==> config.mk <==
export PLATFORM = ihp-sg13g2
export DESIGN_NAME = cic3_row_readout
export DESIGN_NICKNAME = d
export VERILOG_FILES = /design/src/rtl/cic3_row_readout.sv
export SDC_FILE = /design/constraint.sdc
export NUM_CORES = 1
export LEC_CHECK = 0
export BUFFER_PORTS_ARGS = -buffer_cell sg13g2_buf_4
export CAP_MARGIN = 40
export CORE_ASPECT_RATIO = 0.9
export CORE_MARGIN = 20
export CORE_UTILIZATION = 35
export DETAILED_ROUTE_END_ITERATION = 10
export HOLD_SLACK_MARGIN = 0.15
export SYNTH_ARGS = -nofsm -noshare
export SYNTH_HDL_FRONTEND = slang
export SYNTH_SLANG_ARGS = --single-unit
==> constraint.sdc <==
create_clock -name clk -period 4.5 [get_ports clk]
set_input_delay 0.675 -clock clk [delete_from_list [all_inputs] [get_ports clk]]
set_output_delay 0.675 -clock clk [all_outputs]
set_load 0.005 [all_outputs]
==> src/rtl/cic3_row_readout.sv <==
// Framed MSB-first serial readout of one row of CIC3 filter words, one word per enabled channel.
// Optional even-parity bit after each word: define CIC3_READOUT_PARITY_EN.
module cic3_row_readout #(
    parameter int NUM_CH = 12,
    parameter int WIDTH  = 25,
    parameter int DIV    = 4
) (
    input  logic                    clk,
    input  logic                    reset,
    input  logic [NUM_CH*WIDTH-1:0] data_in,
    input  logic                    data_valid,
    input  logic [NUM_CH-1:0]       ch_en,
    input  logic                    ovr_clr,
    output logic                    sout,
    output logic                    sframe,
    output logic                    sbit_strobe,
    output logic                    busy,
    output logic                    overrun
);

`ifdef CIC3_READOUT_PARITY_EN
    localparam int WORD = WIDTH + 1;
`else
    localparam int WORD = WIDTH;
`endif
    localparam int BIT_W = (WORD > 1) ? $clog2(WORD) : 1;
    localparam int CH_W  = (NUM_CH > 1) ? $clog2(NUM_CH) : 1;
    localparam int DIV_W = 8;

    typedef enum logic [1:0] {IDLE, SHIFT, GAP} state_t;

    state_t             state, state_n;
    logic [DIV_W-1:0]   div_cnt, div_n;
    logic [BIT_W-1:0]   bit_cnt, bit_n, bit_nx, bit_sel;
    logic [CH_W-1:0]    ch_ptr, ch_n;
    logic [NUM_CH-1:0]  shadow_en;
    logic [WIDTH-1:0]   shadow_word [NUM_CH];
    logic [WIDTH-1:0]   in_word [NUM_CH];
    logic [WIDTH-1:0]   cur_word;
    logic               sout_n, sframe_n, strobe_n, busy_n, ovr_n;
    logic               capture, next_bit;
    logic               first_found, next_found;
    logic [CH_W-1:0]    first_idx, next_idx;

    // Lowest enabled channel strictly above index 'above'; MSB of the result flags a hit.
    function automatic logic [CH_W:0] lowest_ch(input logic [NUM_CH-1:0] en, input int above);
        logic [CH_W:0] r;
        r = '0;
        for (int i = NUM_CH - 1; i >= 0; i--) begin
            if (en[i] && i > above) r = {1'b1, CH_W'(i)};
        end
        return r;
    endfunction

    always_comb begin
        for (int k = 0; k < NUM_CH; k++) in_word[k] = data_in[k*WIDTH +: WIDTH];
    end

    assign {first_found, first_idx} = lowest_ch(ch_en, -1);
    assign {next_found, next_idx}   = lowest_ch(shadow_en, int'(ch_ptr));

    assign cur_word = shadow_word[ch_ptr];
    assign bit_nx   = bit_cnt + 1'b1;
    assign bit_sel  = BIT_W'(WIDTH - 1) - bit_nx;

    always_comb begin
        next_bit = cur_word[bit_sel];
`ifdef CIC3_READOUT_PARITY_EN
        if (bit_nx == BIT_W'(WIDTH)) next_bit = ^cur_word;
`endif
    end

    always_comb begin
        state_n  = state;
        div_n    = div_cnt;
        bit_n    = bit_cnt;
        ch_n     = ch_ptr;
        sout_n   = sout;
        sframe_n = sframe;
        strobe_n = 1'b0;
        busy_n   = busy;
        ovr_n    = overrun;
        capture  = 1'b0;

        // A strobe arriving while busy is an overrun; set beats clear.
        if (data_valid && state != IDLE) ovr_n = 1'b1;
        else if (ovr_clr)                 ovr_n = 1'b0;

        case (state)
            IDLE: begin
                sout_n   = 1'b0;
                sframe_n = 1'b0;
                busy_n   = 1'b0;
                if (data_valid && first_found) begin
                    capture  = 1'b1;
                    state_n  = SHIFT;
                    ch_n     = first_idx;
                    bit_n    = '0;
                    div_n    = '0;
                    sout_n   = in_word[first_idx][WIDTH-1];
                    sframe_n = 1'b1;
                    strobe_n = 1'b1;
                    busy_n   = 1'b1;
                end
            end
            SHIFT: begin
                if (div_cnt == DIV_W'(DIV - 1)) begin
                    div_n = '0;
                    if (bit_cnt == BIT_W'(WORD - 1)) begin
                        if (next_found) begin
                            ch_n     = next_idx;
                            bit_n    = '0;
                            sout_n   = shadow_word[next_idx][WIDTH-1];
                            strobe_n = 1'b1;
                        end else begin
                            state_n  = GAP;
                            sout_n   = 1'b0;
                            sframe_n = 1'b0;
                        end
                    end else begin
                        bit_n    = bit_nx;
                        sout_n   = next_bit;
                        strobe_n = 1'b1;
                    end
                end else begin
                    div_n = div_cnt + 1'b1;
                end
            end
            GAP: begin
                if (div_cnt == DIV_W'(DIV - 1)) begin
                    state_n = IDLE;
                    div_n   = '0;
                    busy_n  = 1'b0;
                end else begin
                    div_n = div_cnt + 1'b1;
                end
            end
            default: begin
                state_n  = IDLE;
                sout_n   = 1'b0;
                sframe_n = 1'b0;
                busy_n   = 1'b0;
            end
        endcase
    end

    always_ff @(posedge clk or posedge reset) begin
        if (reset) begin
            state       <= IDLE;
            div_cnt     <= '0;
            bit_cnt     <= '0;
            ch_ptr      <= '0;
            shadow_en   <= '0;
            sout        <= 1'b0;
            sframe      <= 1'b0;
            sbit_strobe <= 1'b0;
            busy        <= 1'b0;
            overrun     <= 1'b0;
        end else begin
            state       <= state_n;
            div_cnt     <= div_n;
            bit_cnt     <= bit_n;
            ch_ptr      <= ch_n;
            sout        <= sout_n;
            sframe      <= sframe_n;
            sbit_strobe <= strobe_n;
            busy        <= busy_n;
            overrun     <= ovr_n;
            if (capture) shadow_en <= ch_en;
        end
    end

    // Word shadow is pure data: only ever read after a capture has loaded it.
    always_ff @(posedge clk) begin
        if (capture) begin
            for (int k = 0; k < NUM_CH; k++) shadow_word[k] <= in_word[k];
        end
    end

endmodule

=== Yosys cells after proc, flatten, opt, wreduce, memory -nomap -nowiden ===
Memories as Yosys holds them, arrays and structs flattened.
Index checks and enable logic that the tools add are counted.

* Add/subtract/negate cells: 3
* $lt $le $gt $ge: 13
* Equal/unequal tests: 11
* Multiplexer cells: 68
* Bitwise operators: 3
* Reduce and logical (&&, ||, !) cells: 26

{| class="wikitable"
|+ Operator list
! kind !! number
|-
| 5-bit two-way mux || 27
|-
| 25-bit binary-select mux with 4-bit select || 1
|-
| 25-bit two-way mux || 2
|-
| 1-bit two-way mux || 18
|-
| 3-bit by 4-bit > comparator with 1-bit output (first input constant) || 4
|-
| 4-bit > comparator (first input constant) || 4
|-
| 4-bit two-way mux || 4
|-
| 8-bit two-way mux || 2
|-
| 8-bit case mux with 2 select lines || 1
|-
| 1-bit logical AND || 13
|-
| 2-bit inequality test (second input constant) || 6
|-
| 2-bit two-way mux || 5
|-
| 5-bit case mux with 2 select lines || 1
|-
| 5-bit AND reduction || 2
|-
| 1-bit case mux with 3 select lines || 3
|-
| 8-bit by 1-bit adder with 8-bit output (second input constant) || 1
|-
| 8-bit by 2-bit equality test with 1-bit output (second input constant) || 1
|-
| 2-bit by 4-bit > comparator with 1-bit output (first input constant) || 2
|-
| 4-bit case mux with 2 select lines || 1
|-
| 4-bit AND reduction || 2
|-
| 2-bit nonzero test || 4
|-
| 5-bit by 6-bit less-than comparator with 1-bit output (second input constant) || 1
|-
| 2-bit case mux with 3 select lines || 1
|-
| 2-bit AND reduction || 3
|-
| 14 further kinds || 15
|}

* Flip-flop bits (word level): 36
* Bits in writable memories: 300
* Bits of input ports: 316
* Output and inout port bits: 5
* Logic and storage cells: 135
* Memories: 1

{| class="wikitable"
|+ Memory list
! name !! depth !! bits a word !! read ports !! clocked after memory_dff !! wr ports !! RTL line !! text
|-
| shadow_word || 12 || 25 || 2 || 0 || 12 || 37 || <nowiki>logic [WIDTH-1:0] shadow_word [NUM_CH];</nowiki>
|}

=== Logic depth before layout (Yosys ltp) ===
Gate-level depths: netlist (run 1).

* Depth after elaboration: 18
* Depth in mapped cells: 12
* Depth with buffers taken out: 9

=== Worst setup path before layout (run 1) ===
No wires, ideal clock.

* Kind: input to register
* From: in ch_en[11]
* To: reg sout
* Library setup time: 132 ps
* Arrival: 1,651 ps
* Required time: 4,368 ps
* Slack: 2,717 ps
* Stages: 10
* Path buffers: 1
* Cell sequence: nor2_1 nor3_1 nor3_1 nor3_1 o21ai_1 buf_1 mux4_1 mux4_1 nand2_1 nand4_1

* Word-level cells in the longest chain between the ends: 18
* Elaborated cells on any way between the ends: 19
* Those cells by class: mux: 17; bitwise: 1; reduce/logical: 1

{| class="wikitable"
|+ Ends and longest elaborated chain
! item !! RTL line !! text
|-
| start: declaration || 12 || <nowiki>input logic [NUM_CH-1:0] ch_en,</nowiki>
|-
| 5-bit two-way mux * (12 in series) || 50 || <nowiki>if (en[i] && i > above) r = {1'b1, CH_W'(i)};</nowiki>
|-
| 4-bit inverter with 5-bit output (not written as such) || 100 || <nowiki>sout_n = in_word[first_idx][WIDTH-1];</nowiki>
|-
| 25-bit binary-select mux with 4-bit select || 100 ||
|-
| 25-bit two-way mux (not written as such) (2 in series) || 100 ||
|-
| 1-bit two-way mux * || 94 || <nowiki>if (data_valid && first_found) begin</nowiki>
|-
| 1-bit case mux with 3 select lines * || 89 || <nowiki>case (state)</nowiki>
|-
| end signal: assignment || 164 || <nowiki>sout <= sout_n;</nowiki>
|-
| end: declaration || 14 || <nowiki>output logic sout,</nowiki>
|}

Every way passes the cells marked *; elsewhere a longest branch is shown, timed or not. The select of a mux whose other input is x is not followed.
A chain may end at the register's enable or synchronous reset.

==> flow_summary.toml, run 1 <==
[sta]
final.setup.tns_ns = 0
drv_fanout = 0
finalHoldViolCount = 0
finalSetupViolations = 0
min_period_ns = 2.616
setup_ws_ns = 1.884
post-route-period-util_pct = 58.12
slew_headroom_pct = 74.70
skew_ns = 0.009578
max_freq_mhz = 382.3
drv_slew = 0
worst_pin_slew_ns = 0.6344
rsz0062_at_grt = "false"

[worst_hold_path]
min_to = "shadow_word[1][8]"
worstHoldStart = "shadow_word[1][8]"
min_path_cells = 1
hold_class = "flip-flop to flip-flop"

[route]
ant_nets = 0
drt_pass1_iterations = 6
metal2_length_mm = 34.12
wl_metal3_mm = 35.12
vias_per_cell = 5.794
wl_metal4_mm = 1.049
via_count = 11079
drt-initial-drc-count = 452
drt_wl_total_mm = 70.30
highest_layer = "Metal5"
drt_drc_violations_left = 0
wire_per_inst_um = 36.77

[power_and_ir_drop]
combinationalPowerShare_pct = 28.8
vdd_drop_max_mv = 4.196
p_per_area_mw_per_mm2 = 338.2
sw_frac_of_total_pct = 23.38
power.switching_mw = 3.078
p_clk_share_pct = 21.0
p_seq_share_pct = 50.3
p_total_mw = 13.16
p_int_mw = 10.08
p_leak_nw = 3113

[worst_setup_path]
timing.rr.start = "ch_ptr[0]"
cp.depth = 11
cpMostUsedCell = "buf_1"
end_kind = "flip-flop"
rr_endpoint = "sout"
crit_buf_inv = 5
critPathTopFamily = "buffers and inverters"
path_max_fanout = 8
crit_slowest_cell = "nor2_1"
cp-start-kind = "input pin"
reg2reg_depth = 11
path_cells = "buf_4 > nor2_1 > nor2b_1 > nand2_1 > o21ai_1 > nor2_1 > buf_1 > buf_1 > buf_1 > buf_1 > mux2_1"
crit_type = "input pin to flip-flop"
max_stage_delay_ns = 0.53
worstPathArrival_ns = 2.77
cp.required_ns = 4.65
r2r_slack_ns = 1.91

[final_layout]
post-route-util_pct = 46.48
area_delta_synth_final_pct = 30.02
multi_input_area_mm2 = 0.01216
final-seq-area_mm2 = 0.01641
nFillCells = 4652
antennaDiodeCount = 0
nets = 2223
drive_gt1_share_pct = 20.61
fin_area_mm2 = 0.03892

[status]
status = "finished, final reports clean"

[global_route]
grt_pass1_vias = 12647
grt_max_degree = 9
grt_pass1_wl_mm = 101.5
grt_usage_pct = 8.189
antenna_found_initial = 0
grt_overflow = 0

[die]
die_area_mm2 = 0.1106
num_io_pins = 321
n_tap_cell = 0
die_w_um = 348.3
die_h_um = 317.5
initial_core_util_pct = 35.75
row_count = 72
core_area_mm2 = 0.08374

[synth]
yosys_register_bits = 335
synth_area_per_cell_um2 = 24.70
ys_warn_count = 5
yosysSeqAreaShare_pct = 54.82
syn_inst = 1212
syn_area_mm2 = 0.02994
synth_cell_types = 38

[cts]
cts_tree = "done"
postCtsSetupRepairBufs = 0
clock_latency_ns = 0.28
ctsResizeCount = 0
cts-hold-fix-buffers = 0
cts.sinks = 335
ctsLongestPathBuffers = 3
cts_buffers = 51
cts_root_buffer = "buf_16"
h-tree-depth = 3
clk_pin_slew_worst_paths_ns = 0.02

[placement]
portBuffers = 320
hpwl_mm = 58.20
globalplace.congestion = 0.5857
pre_cts_slack_ns = 1.516
placed_area_mm2 = 0.03633

[job]
drv_cap = 0
worst max path at each step:
stage / startpoint / end / slack [ns]
after floorplan: ch_en[11] / sout / 2.72
after global placement: ch_en[1] / shadow_word[11][18] / 1.54
after detailed placement: ch_en[1] / shadow_word[10][18] / 1.52
after CTS: ch_ptr[0] / sout / 1.77
after global routing: ch_ptr[0] / sout / 1.58
final: ch_en[1] / shadow_word[10][18] / 1.88
flip-flops by register name, indices dropped and copies added (netlist names):
name         count
shadow_word    300
sout             1
bit_cnt          5
sframe           1
overrun          1
div_cnt          8
ch_ptr           4
busy             1
state            2
shadow_en       11
sbit_strobe      1
cells in the final DEF (no fill, tap or decap):
cell type / netlist / final
tiehi: 1 / 300
nand2_2: 3 / 3
nor4_2: 1 / 1
nand2b_1: 20 / 20
nor3_2: 1 / 1
nor3_1: 25 / 25
inv_1: 17 / 18
inv_2: 3 / 3
or3_1: 2 / 2
a22oi_1: 20 / 20
buf_16: 1 / 57
and2_1: 16 / 16
a21oi_1: 34 / 34
nand2b_2: 1 / 1
a21oi_2: 1 / 1
nor2_2: 3 / 3
and3_1: 2 / 2
nand4_1: 9 / 9
nor2_1: 40 / 40
nor2b_1: 14 / 14
buf_4: 39 / 320
o21ai_1: 61 / 61
or2_1: 7 / 7
nand3_1: 15 / 15
a221oi_1: 7 / 7
buf_1: 13 / 110
a21o_1: 8 / 8
mux4_1: 69 / 69
nand2_1: 46 / 46
mux2_1: 344 / 344
buf_8: 15 / 1
nor4_1: 11 / 11
and4_1: 2 / 2
a21o_2: 1 / 1
dfrbpq_1: 335 / 335
or2_2: 2 / 2
nand3b_1: 3 / 3
worst reg2reg max path, delay by kind of cell (launching register included):
family                 cells  stage delay [ns]
DFF                        1             0.33
and+or+nand+nor            5             0.62
AOI/OAI and AO/OA          2             0.25
muxes                      1             0.35
buffers and inverters      3             0.90
cell usage after synthesis:
library cell,n,area [um2]
and4_1,2,29.03
nor3_2,1,16.33
buf_1,13,94.35
nand4_1,9,97.98
inv_1,17,92.53
buf_2,20,181.4
or2_1,7,63.50
nor3_1,25,226.8
buf_16,1,45.36
nor2b_1,14,127.0
mux2_1,344,6242
nand2b_2,1,14.52
and3_1,2,25.40
or3_1,2,25.40
and2_1,16,145.2
nor2_1,40,290.3
nand3b_1,3,38.10
mux4_1,69,2629
nand3_1,15,136.1
o21ai_1,61,553.4
a221oi_1,7,101.6
nor2_2,3,32.66
a21o_1,8,101.6
nand2_2,3,32.66
a22oi_1,20,217.0
tiehi,1,7.258
buf_4,39,566.1
dfrbpq_1,335,16410
nor4_1,11,119.8
or2_2,2,21.77
a21o_2,1,14.52
a21oi_2,1,14.52
buf_8,15,353.8
nand2_1,46,333.8
nand2b_1,20,181.4
a21oi_1,34,308.4
inv_2,3,21.77
nor4_2,1,21.77
through the flow:
step	cells	hold slack, ns
2_1_floorplan	1511	0.2854
3_3_place_gp	1854	0.3076
3_5_place_dp	1854	0.3046
4_1_cts	1912	0.3127
5_1_grt	1912	0.3208
6_report	1912	0.3136
routing by layer:
| layer | track usage, % | vias to the layer above |
|---|---|---|
| Metal1 | - | 5886 |
| Metal3 | 14.95 | 135 |
| Metal4 | 0.1250 | 4 |
| Metal5 | 0 | - |
| Metal2 | 17.91 | 5054 |
power by group through the flow:
stage,combinational (mW),clock [mW],sequential (mW)
after floorplan,3.06,0,6.39
after global placement,3.77,0,6.63
after detailed placement,3.80,0,6.66
after CTS,3.83,2.79,6.63
after global routing,4.12,2.90,6.75
final,3.79,2.76,6.62
cells by family after synthesis:
logic type / count (synthesis) / synth area share, %
multiplexers: 413 / 29.63
flip-flops: 335 / 54.82
AND/OR/NAND/NOR: 223 / 6.613
AO/OA/AOI/OAI: 132 / 4.380
buffers and inverters: 108 / 4.528
other: 1 / 0.02424
final cells by class:
type	count	area share, %
flip-flops and latches	335	42.16
multi-input cells	768	31.25
repair buffers	431	14.05
clock buffers	57	6.643
tie cells	300	5.594
inverters	20	0.2937
clock inverters	1	0.01398
Note: power is estimated with default switching activity, not from simulation.
==> run 2: changes to the inputs <==
==> constraint.sdc (replaced) <==
create_clock -name clk -period 2.3 [get_ports clk]
set_input_delay 0.345 -clock clk [delete_from_list [all_inputs] [get_ports clk]]
set_output_delay 0.345 -clock clk [all_outputs]
set_load 0.005 [all_outputs]
==> flow_summary.toml, run 2 (synthesis gave the netlist of run 1 again) <==
[cts]
ctsResizeCount = 0
cts_root_buffer = "buf_16"
clock_latency_ns = 0.28
cts-hold-fix-buffers = 0
cts.sinks = 335
clk_pin_slew_worst_paths_ns = 0.03
h-tree-depth = 3
ctsLongestPathBuffers = 3
cts_tree = "done"
cts_buffers = 51
postCtsSetupRepairBufs = 0

[sta]
drv_slew = 0
setup_ws_ns = 0.3127
post-route-period-util_pct = 86.40
max_freq_mhz = 503.2
worst_pin_slew_ns = 0.5192
drv_fanout = 0
min_period_ns = 1.987
slew_headroom_pct = 79.29
rsz0062_at_grt = "false"
finalHoldViolCount = 0
finalSetupViolations = 0
final.setup.tns_ns = 0
skew_ns = 0.005271

[final_layout]
post-route-util_pct = 46.99
regMostFlops = "shadow_word"
drive_gt1_share_pct = 22.12
largest_reg_flops = 300
area_delta_synth_final_pct = 31.43
antennaDiodeCount = 0
layout_commonest_cell = "mux2_1"
stdcell_count = 1939
layout_common_cells = "344 x mux2_1, 335 x dfrbpq_1, 326 x buf_4"
nets = 2250
reg_top3 = "shadow_word: 300 flops, shadow_en: 11 flops, div_cnt: 8 flops"

[die]
row_count = 72
num_io_pins = 321
die_h_um = 317.5
die_area_mm2 = 0.1106
initial_core_util_pct = 35.75
die_w_um = 348.3
n_tap_cell = 0
core_area_mm2 = 0.08374

[route]
ant_nets = 0
wire_per_inst_um = 36.58
vias_per_cell = 5.693
drt_pass1_iterations = 4
via_count = 11038
drt_wl_total_mm = 70.93
drt-initial-drc-count = 439
drt_drc_violations_left = 0

[global_route]
grt_overflow = 0
grt_usage_pct = 8.268
antenna_found_initial = 0
grt_max_degree = 9
grt_pass1_vias = 12531
grt_pass1_wl_mm = 102.0

[power_and_ir_drop]
combinationalPowerShare_pct = 29.2
power.switching_mw = 6.065
p_int_mw = 19.92
sw_frac_of_total_pct = 23.34
p_seq_share_pct = 50.0
p_per_area_mw_per_mm2 = 660.5
p_leak_nw = 3088
p_clk_share_pct = 20.8
p_total_mw = 25.99
vdd_drop_max_mv = 8.683

[worst_hold_path]
min_path_cells = 3
hold_class = "input pin to flip-flop"

[worst_setup_path]
cp-start-kind = "flip-flop"
path_max_fanout = 8
worstPathArrival_ns = 2.14
r2r_slack_ns = 0.31
crit_type = "flip-flop to flip-flop"
cp.required_ns = 2.45
end_kind = "flip-flop"
reg2reg_depth = 11

[placement]
pre_cts_slack_ns = 0.2458
globalplace.congestion = 0.5791
dp_cells = 1881
hpwl_mm = 59.17
portBuffers = 320

[status]
status = "finished, final reports clean"

[job]
drv_cap = 0
[run 2: cell count changes in the layout (fill, tap and decap cells not counted)]
cell and delta:
buf_1 -8, buf_2 +20, buf_4 +6, buf_8 +9
[run 2: power groups by stage]
stage	clock [mW]	sequential (mW)	combinational, mW
global route	5.67	13.3	8.26
floorplan	0	12.5	5.98
global placement	0	13.0	7.60
detailed placement	0	13.1	7.64
finish	5.40	13.0	7.60
CTS	5.46	13.0	7.71
[run 2: metrics by stage]
step	hold slack [ns]	instance area [um2]
floorplan	0.2854	32110
global placement	0.3078	36750
detailed placement	0.3092	36750
CTS	0.2114	39350
global route	0.2035	39350
finish	0.2592	39350
[run 2: critical path, cell delays in order (launching register included)]
cell and delay (ns):
dfrbpq_1 0.35, inv_1 0.09, buf_2 0.14, buf_4 0.14, nor3_1 0.32, buf_1 0.19
a22oi_1 0.09, o21ai_1 0.07, nor3_1 0.06, nor3_1 0.18, o21ai_1 0.15, nand4_1 0.07
[run 2: final timing paths]
check                                        start                  to
min in group asynchronous                    reset              sframe
worst max-delay path                     ch_ptr[2]                sout
worst max register to register           ch_ptr[2]                sout
max in group asynchronous                    reset          bit_cnt[4]
worst min register to register  shadow_word[4][22]  shadow_word[4][22]
worst min-delay path                    data_valid             overrun
[run 2: metal layers]
metal | track usage, % | vias up | wire length (um)
Metal5 | 0 | - | 0
Metal2 | 18.03 | 4973 | 34420
Metal1 | - | 5956 | -
Metal3 | 15.19 | 109 | 35630
Metal4 | 0.06439 | 0 | 887
[run 2: final cells by class]
type	count	area (um2)
fill	4667	44390
sequential	335	16410
multi-input combinational	768	12160
timing repair buffer	458	5890
clock buffer	57	2586
tie	300	2177
inverter	20	114.3
clock inverter	1	5.443
